$ cat src/rtl/systolic_array_4x4_pkg.sv
// Shared sizes and the ReLU/clamp helper for the 4x4 systolic array.
package systolic_array_4x4_pkg;

    localparam int DW      = 8;
    localparam int PSW     = 18;
    localparam int N       = 4;
    localparam int ACT_MAX = 127;

    typedef logic signed [DW-1:0]  data_t;
    typedef logic signed [PSW-1:0] psum_t;

    localparam psum_t ACT_MAX_PS = psum_t'(ACT_MAX);

    // ReLU with an upper clamp: negative -> 0, above ACT_MAX -> ACT_MAX.
    function automatic logic [DW-1:0] relu_clamp(input psum_t x);
        if (x < 0)
            return '0;
        else if (x > ACT_MAX_PS)
            return DW'(ACT_MAX);
        else
            return x[DW-1:0];
    endfunction

endpackage

$ cat src/rtl/systolic_array_4x4_pe.sv
// One weight-stationary PE: latches its weight on w_en, passes the activation
// east and the accumulated partial sum south every cycle.
module systolic_pe
    import systolic_array_4x4_pkg::*;
(
    input  logic  clk,
    input  logic  rst,
    input  logic  w_en,
    input  data_t w_in,
    input  data_t a_in,
    input  psum_t ps_in,
    output data_t a_out,
    output psum_t ps_out
);

    data_t                     w;
    logic signed [2*DW-1:0]    prod;

    assign prod = a_in * w;

    // Weight register, written only while this PE's row is selected.
    always_ff @(posedge clk) begin
        if (rst)
            w <= '0;
        else if (w_en)
            w <= w_in;
    end

    // Activation pass-through and multiply-accumulate run every cycle.
    always_ff @(posedge clk) begin
        if (rst) begin
            a_out  <= '0;
            ps_out <= '0;
        end else begin
            a_out  <= a_in;
            ps_out <= ps_in + {{(PSW-2*DW){prod[2*DW-1]}}, prod};
        end
    end

endmodule

$ cat src/rtl/systolic_array_4x4.sv
// 4x4 weight-stationary int8 systolic matmul with ReLU/clamp on the bottom row.
module systolic_array_4x4
    import systolic_array_4x4_pkg::*;
(
    input  logic          clk,
    input  logic          rst,
    input  logic          start_signal,
    input  logic          wen,
    input  logic [DW-1:0] inp_north0,
    input  logic [DW-1:0] inp_north1,
    input  logic [DW-1:0] inp_north2,
    input  logic [DW-1:0] inp_north3,
    input  logic [DW-1:0] inp_west0,
    input  logic [DW-1:0] inp_west1,
    input  logic [DW-1:0] inp_west2,
    input  logic [DW-1:0] inp_west3,
    output logic [4:0]    count,
    output logic [DW-1:0] activation_result12,
    output logic [DW-1:0] activation_result13,
    output logic [DW-1:0] activation_result14,
    output logic [DW-1:0] activation_result15
);

    logic [N-1:0][DW-1:0] north;
    logic [N-1:0][DW-1:0] west;
    logic [N-1:0][DW-1:0] result;
    logic [1:0]           ptr;

    data_t a_grid  [N][N];
    psum_t ps_grid [N][N];

    assign north = {inp_north3, inp_north2, inp_north1, inp_north0};
    assign west  = {inp_west3, inp_west2, inp_west1, inp_west0};

    assign activation_result12 = result[0];
    assign activation_result13 = result[1];
    assign activation_result14 = result[2];
    assign activation_result15 = result[3];

    // Free-running schedule counter for the loader; wraps naturally at 31.
    always_ff @(posedge clk) begin
        if (rst)
            count <= '0;
        else if (start_signal)
            count <= count + 5'd1;
    end

    // Row pointer for weight loading; any gap in wen restarts at row 0.
    always_ff @(posedge clk) begin
        if (rst)
            ptr <= '0;
        else if (wen)
            ptr <= ptr + 2'd1;
        else
            ptr <= '0;
    end

    for (genvar r = 0; r < N; r++) begin : g_row
        for (genvar c = 0; c < N; c++) begin : g_col
            data_t a_in;
            psum_t ps_in;

            if (c == 0) begin : g_west
                assign a_in = data_t'(west[r]);
            end else begin : g_east
                assign a_in = a_grid[r][c-1];
            end

            if (r == 0) begin : g_top
                assign ps_in = '0;
            end else begin : g_below
                assign ps_in = ps_grid[r-1][c];
            end

            systolic_pe u_pe (
                .clk    (clk),
                .rst    (rst),
                .w_en   (wen && (ptr == 2'(r))),
                .w_in   (data_t'(north[c])),
                .a_in   (a_in),
                .ps_in  (ps_in),
                .a_out  (a_grid[r][c]),
                .ps_out (ps_grid[r][c])
            );
        end
    end

    // Output stage: registered activation of the bottom-row partial sums.
    always_ff @(posedge clk) begin
        if (rst) begin
            result <= '0;
        end else begin
            for (int c = 0; c < N; c++)
                result[c] <= relu_clamp(ps_grid[N-1][c]);
        end
    end

endmodule

$ cat config.mk
export PLATFORM = ihp-sg13g2
export DESIGN_NAME = systolic_array_4x4
export DESIGN_NICKNAME = d
export VERILOG_FILES = /design/src/rtl/systolic_array_4x4_pkg.sv /design/src/rtl/systolic_array_4x4_pe.sv /design/src/rtl/systolic_array_4x4.sv
export SDC_FILE = /design/constraint.sdc
export NUM_CORES = 2
export LEC_CHECK = 0
export BUFFER_PORTS_ARGS = -buffer_cell sg13g2_buf_2
export CORE_UTILIZATION = 60
export DETAILED_ROUTE_END_ITERATION = 10
export GPL_TIMING_DRIVEN = 0
export PLACE_DENSITY = 0.76
export SLEW_MARGIN = 10
export SYNTH_ARGS = -nofsm -noshare
export SYNTH_HDL_FRONTEND = slang
export SYNTH_SLANG_ARGS = --single-unit
$ cat constraint.sdc
create_clock -name clk -period 7.85 [get_ports clk]
set_input_delay 0.3925 -clock clk [delete_from_list [all_inputs] [get_ports clk]]
set_output_delay 0.3925 -clock clk [all_outputs]
set_load 0.005 [all_outputs]
* After elaboration in Yosys (flattened, before gate mapping)
Index checks and enable logic that the tools add are counted.
** Cells by class
- Add/sub/neg operators :: 14
- Multipliers :: 16
- $lt $le $gt $ge :: 8
- Eq/ne operators :: 3
- Muxes and demuxes :: 4
- Bitwise logic cells :: 1
- Reductions and logical operators :: 14
** Operator list (number)
- $mul 8x8->16 :: 16
- $add 18x18->18 :: 8
- $gt 18x8->1 const B :: 4
- $lt 18x1->1 const B :: 4
- $add 16x16->17 :: 4
- $mux 7 :: 4
- $reduce_or 3->1 :: 4
- $reduce_or 2->1 :: 5
- $add 5x1->5 const B :: 1
- $eq 2x2->1 const B :: 2
- $logic_and 1x1->1 :: 4
- $add 2x1->2 const B :: 1
- $eq 2x1->1 const B :: 1
- $logic_not 2->1 :: 1
- $not 1->1 :: 1
** Word-level totals
- Register bits after elaboration :: 543
- Output and inout bits :: 37
- Word-level logic and storage cells :: 114

* Logic depth before layout (Yosys ltp)
- Depth in word-level cells :: 2
- Mapped depth :: 33
- Depth with buffers taken out :: 22

* By module
From an unflattened synthesis, not the netlist that was laid out.
** Unflattened totals
- Cell total of the unflattened synthesis :: 13168
- Area total of the unflattened synthesis :: 159363.6 µm²
** By module, submodules not included
- systolic_pe :: times used 16, cells an instance 814, area each 9782.3 µm², sequential area each 1665.6 µm²
- systolic_array_4x4 :: times used 1, cells an instance 144, area each 2846.8 µm², sequential area each 1910.6 µm²

* Least setup slack after synthesis
No wires, ideal clock.
- Kind :: input port to flip-flop
- Start point :: in inp_west3[1]
- End point :: reg g_row[3].g_col[0].u_pe.ps_out[17]
- Library setup time :: 0.124 ns
- Arrival time :: 3.435 ns
- Required time :: 7.726 ns
- Path slack :: 4.291 ns
- Cell stages on the path :: 30
- Cell sequence :: buf_8 -> nand2_1 -> buf_4 -> mux2_1 -> mux2_1 -> a21o_1 -> buf_1 -> and3_1 -> or3_1 -> buf_1 -> and2_1 -> buf_2 -> a221oi_1 -> or2_1 -> buf_8 -> a221oi_1 -> a221oi_1 -> buf_2 -> or2_1 -> xnor2_1 -> a21oi_1 -> a221oi_1 -> o21ai_1 -> a21oi_2 -> or2_1 -> buf_4 -> nand4_1 -> nand3_1 -> xnor2_1 -> nor2_1
** Between the ends
- Word-level cells in the longest chain between the ends :: 2
** Ends and longest elaborated chain
- start: declaration :: line systolic_array_4x4.sv:16 : input logic [DW-1:0] inp_west3,
- $mul 8x8->16 :: line systolic_array_4x4_pe.sv:19 : assign prod = a_in * w;
- $add 18x18->18 :: line systolic_array_4x4_pe.sv:36 : ps_out <= ps_in + {{(PSW-2*DW){prod[2*DW-1]}}, prod};
- end signal: assignment :: line systolic_array_4x4_pe.sv:36
- end: declaration :: line systolic_array_4x4_pe.sv:13 : output psum_t ps_out
No other way between the ends.
A chain may end at the register's enable or synchronous reset.

* Worst setup path in the final report
- Start point :: reg g_row[3].g_col[1].u_pe.a_out[1]
- End point :: reg g_row[3].g_col[2].u_pe.ps_out[17]
** Between the ends
- Word-level cells in the longest chain between the ends :: 2
** Ends and longest elaborated chain
- start: declaration :: line systolic_array_4x4_pe.sv:12 : output data_t a_out,
- start signal: assignment :: line systolic_array_4x4_pe.sv:35 : a_out <= a_in;
- $mul 8x8->16 :: line systolic_array_4x4_pe.sv:19
- $add 18x18->18 :: line systolic_array_4x4_pe.sv:36
- end signal: assignment :: line systolic_array_4x4_pe.sv:36
- end: declaration :: line systolic_array_4x4_pe.sv:13
No other way between the ends.

==> flow_metrics.tcl <==
set metrics [dict create \
    first_global_vias 78800 \
    floorplan.die.width_microns 528 \
    ys_dominant_reg_cell "sg13g2_dfrbpq_1" \
    worst_hold_slack_ns 0.265 \
    startpoint_type "register" \
    dr.first_iter.drc_count 6448 \
    max_slew.worst_pin.slew_ns 0.741 \
    timing.max_slew.rel_slack_pct 70.5 \
    worst_hold_path_type "in -> reg" \
    tap_cells 0 \
    combPwrFrac_pct 18.3 \
    netlist-cell-type-count 42 \
    violations "max-fanout violations" \
    worst_reg2reg_path_startpoint "g_row[3].g_col[1].u_pe.a_out[1]" \
    ratio_of_cells_with_drive_above_1_in_the_final_layout_pct 5.70 \
    timing.fmax_mhz 220 \
    vdd_drop_max_uv 3290 \
    totalPowerFinal_mw 8.29 \
    critical_path.slowest_cell "sg13g2_xor2_1" \
    layout_worst_path_cycle_share_pct 58.0 \
    mostFrequentLayoutCell "sg13g2_nand2_1" \
    netSwitchingFraction_pct 23.2 \
    core_area_sq_um 242000 \
    timing_hold_violations_final 0 \
    pins_over_their_fanout_limit 2 \
    fp.dieArea_sq_um 279000 \
    initial_core_util_pct 60.3 \
    hold_path_depth 3 \
    switching_power_mw 1.93 \
    number_of_input_and_output_port_buffers_inserted 39 \
    fillCellCount 13100 \
    row_count 130 \
    crit-reg2reg-capture "g_row[3].g_col[2].u_pe.ps_out[17]" \
    hold_wc_startpoint "wen" \
    total_leakage_power_nw 5990 \
    post-synth-top-area-fraction_pct 18.1 \
    postPlaceCellArea_sq_um 154000 \
    pin_count 105 \
    antenna_left 0 \
    worst-endpoint-arrival_ns 4.77 \
    dr.max_layer_used "Metal5" \
    post-dp-hpwl_microns 278000 \
    finalSetupViolCount 0 \
    p_per_area_nw_per_um2 52.2 \
    p_int_mw 6.36 \
    netlist.top_cell.by_area "sg13g2_dfrbpq_1" \
    synth.ff_latch_count 539 \
    via_per_inst 6.11 \
    grtUsageTotal_pct 15.0 \
    proportion_of_power_drawn_by_the_clock_network_pct 33.4 \
    clock_sink_count 539 \
    post_synthesis_area_per_instance_sq_um 11.6 \
    final.setup.tns_ns 0 \
    numPlacedInstances 13800 \
    drtPass1Iterations 5 \
    yosys-top-cells-area "sg13g2_dfrbpq_1, sg13g2_xnor2_1, sg13g2_nand2_1" \
    wl_metal3_microns 144000 \
    syn-cell-area_sq_um 146000 \
    largest_fanout_of_any_net_on_the_critical_path 8 \
    drt-total-wl_microns 335000 \
    cts-buffers-inserted 85 \
    max_slew_vio_count 0 \
    synthesis_warnings 1 \
    worst_setup_hold_path_clk_slew_ns 0.03 \
    run_status "finished, violations left" \
    r2r_cells 32 \
    worst_clock_skew_ns 0.0151 \
    cp.required_ns 8.07 \
    rsz0062_at_grt "false" \
    cts_max_level 4 \
    route.metal4.wl_microns 29200 \
    dp_slack_ns 3.36 \
    timing.setup.critical_path_class "reg -> reg" \
    post_layout_nonfiller_instances 13900 \
    ctsResizeCount 0 \
    cts-root-to-sink-buffers 3 \
    gp_routability_congestion 0.489 \
    drc_errors 0 \
    seq_area_frac_synth_pct 18.1 \
    vias 84700 \
    syn_to_final_growth_pct 8.76 \
    setup_slack_ns 3.30 \
    layout.cells.most_common_list "sg13g2_nand2_1, sg13g2_buf_1, sg13g2_xnor2_1, sg13g2_o21ai_1, sg13g2_nor2_1" \
    worst_setup_path_end_kind "register" \
    drt-wirelength-per-cell_microns 24.2 \
    largest_net_degree_at_the_start_of_global_routing 17 \
    cts_tree "built" \
    delay_of_the_slowest_cell_on_the_worst_path_ns 0.23 \
    cts-root-buf "sg13g2_buf_16" \
    max-cap-violations 0 \
    cts_hold_repair.buffers 0 \
    wire_length_of_the_first_global_routing_pass_microns 517000 \
    wl_metal2_microns 161000 \
    min_period_ns 4.55 \
    clock_latency_ns 0.36 \
    postLayoutCoreUtil_pct 65.6 \
    timing.hold.worst_endpoint "ptr[0]" \
    antenna_found_initial 8 \
    share_seq_of_total_power_pct 48.4 \
    postCtsSetupRepairBufs 0 \
    post-route-cell-area_sq_um 159000 \
    worst-r2r-setup-slack_ns 3.30 \
    postSynthCellCount 12600 \
    grt_overflow_total 0 \
    final_net_count 13900 \
    die_height_microns 528 \
]
## per-layer routing
metal   vias to the layer above  global-route usage [%]
Metal5                        -                   0.108
Metal4                       99                    1.46
Metal3                     4072                    23.5
Metal2                    37400                    36.3
Metal1                    43100                       -
## cells by family after synthesis
family                    count (synthesis)  share of synthesized area, %
AOI/OAI and AO/OA                      2752                          18.7
other                                     2                       0.00994
buffers and inverters                  2096                          12.4
DFF                                     539                          18.1
and+or+nand+nor                        5008                          28.5
xor gates and xnor gates               2142                          21.3
muxes                                    81                          1.01
## area by class of cell
class	instances	area [sq um]	share of cell area, %
Buffer	1662	15700	9.87
Sequential cell	539	26400	16.6
Tie cell	543	3940	2.48
Antenna cell	5	27.2	0.0171
Multi-Input combinational cell	9983	102000	63.9
Clock buffer	98	4450	2.80
Timing Repair Buffer	596	4400	2.77
Inverter	434	2390	1.50
## registers in the layout, summed over array words and instances (netlist names)
register and cells:
activation_result14 8, activation_result12 8, activation_result13 8, count 5, activation_result15 8, g_row.g_col.u_pe.ps_out 276, g_row.g_col.u_pe.w 128, g_row.g_col.u_pe.a_out 96
ptr 2
## worst max-delay path: cells and delay by family (launching register included)
family | cells | cell delay [ns]
XOR/XNOR | 6 | 1.05
flip-flops | 1 | 0.17
AO/OA/AOI/OAI | 8 | 0.98
buffers and inverters | 11 | 1.38
AND/OR/NAND/NOR | 7 | 0.81
## power by group through the flow
stage,combinational [mW],clock (mW),sequential (mW)
2_1_floorplan,1.11,0,4.01
3_3_place_gp,1.40,0,4.04
3_5_place_dp,1.49,0,4.04
4_1_cts,1.50,2.78,4.01
5_1_grt,1.67,2.89,4.02
6_report,1.52,2.77,4.01
## worst max-delay path by stage
stage,slack [ns],depth (start not counted),endpoint,from
after floorplan,4.29,30,g_row[3].g_col[0].u_pe.ps_out[17],inp_west3[1]
after global placement,3.79,28,g_row[3].g_col[0].u_pe.ps_out[17],inp_west3[1]
after detailed placement,3.36,30,g_row[3].g_col[0].u_pe.ps_out[17],inp_west3[4]
after CTS,3.34,32,g_row[3].g_col[2].u_pe.ps_out[17],g_row[3].g_col[1].u_pe.a_out[1]
after global routing,2.91,32,g_row[3].g_col[2].u_pe.ps_out[17],g_row[3].g_col[1].u_pe.a_out[1]
final,3.30,32,g_row[3].g_col[2].u_pe.ps_out[17],g_row[3].g_col[1].u_pe.a_out[1]
## cells in the mapped netlist, drive strengths merged, types with 213 or more instances
library cell  instances
a21o                213
and2                384
xor2                511
nand3               277
buf                1662
or2                 248
nand2b              353
a21oi               900
nor2b               245
xnor2              1631
a22oi               347
dfrbpq              539
nor2               1093
o21ai              1136
nand2              1793
inv                 434
No activity file was read; power rests on OpenSTA's default activity.
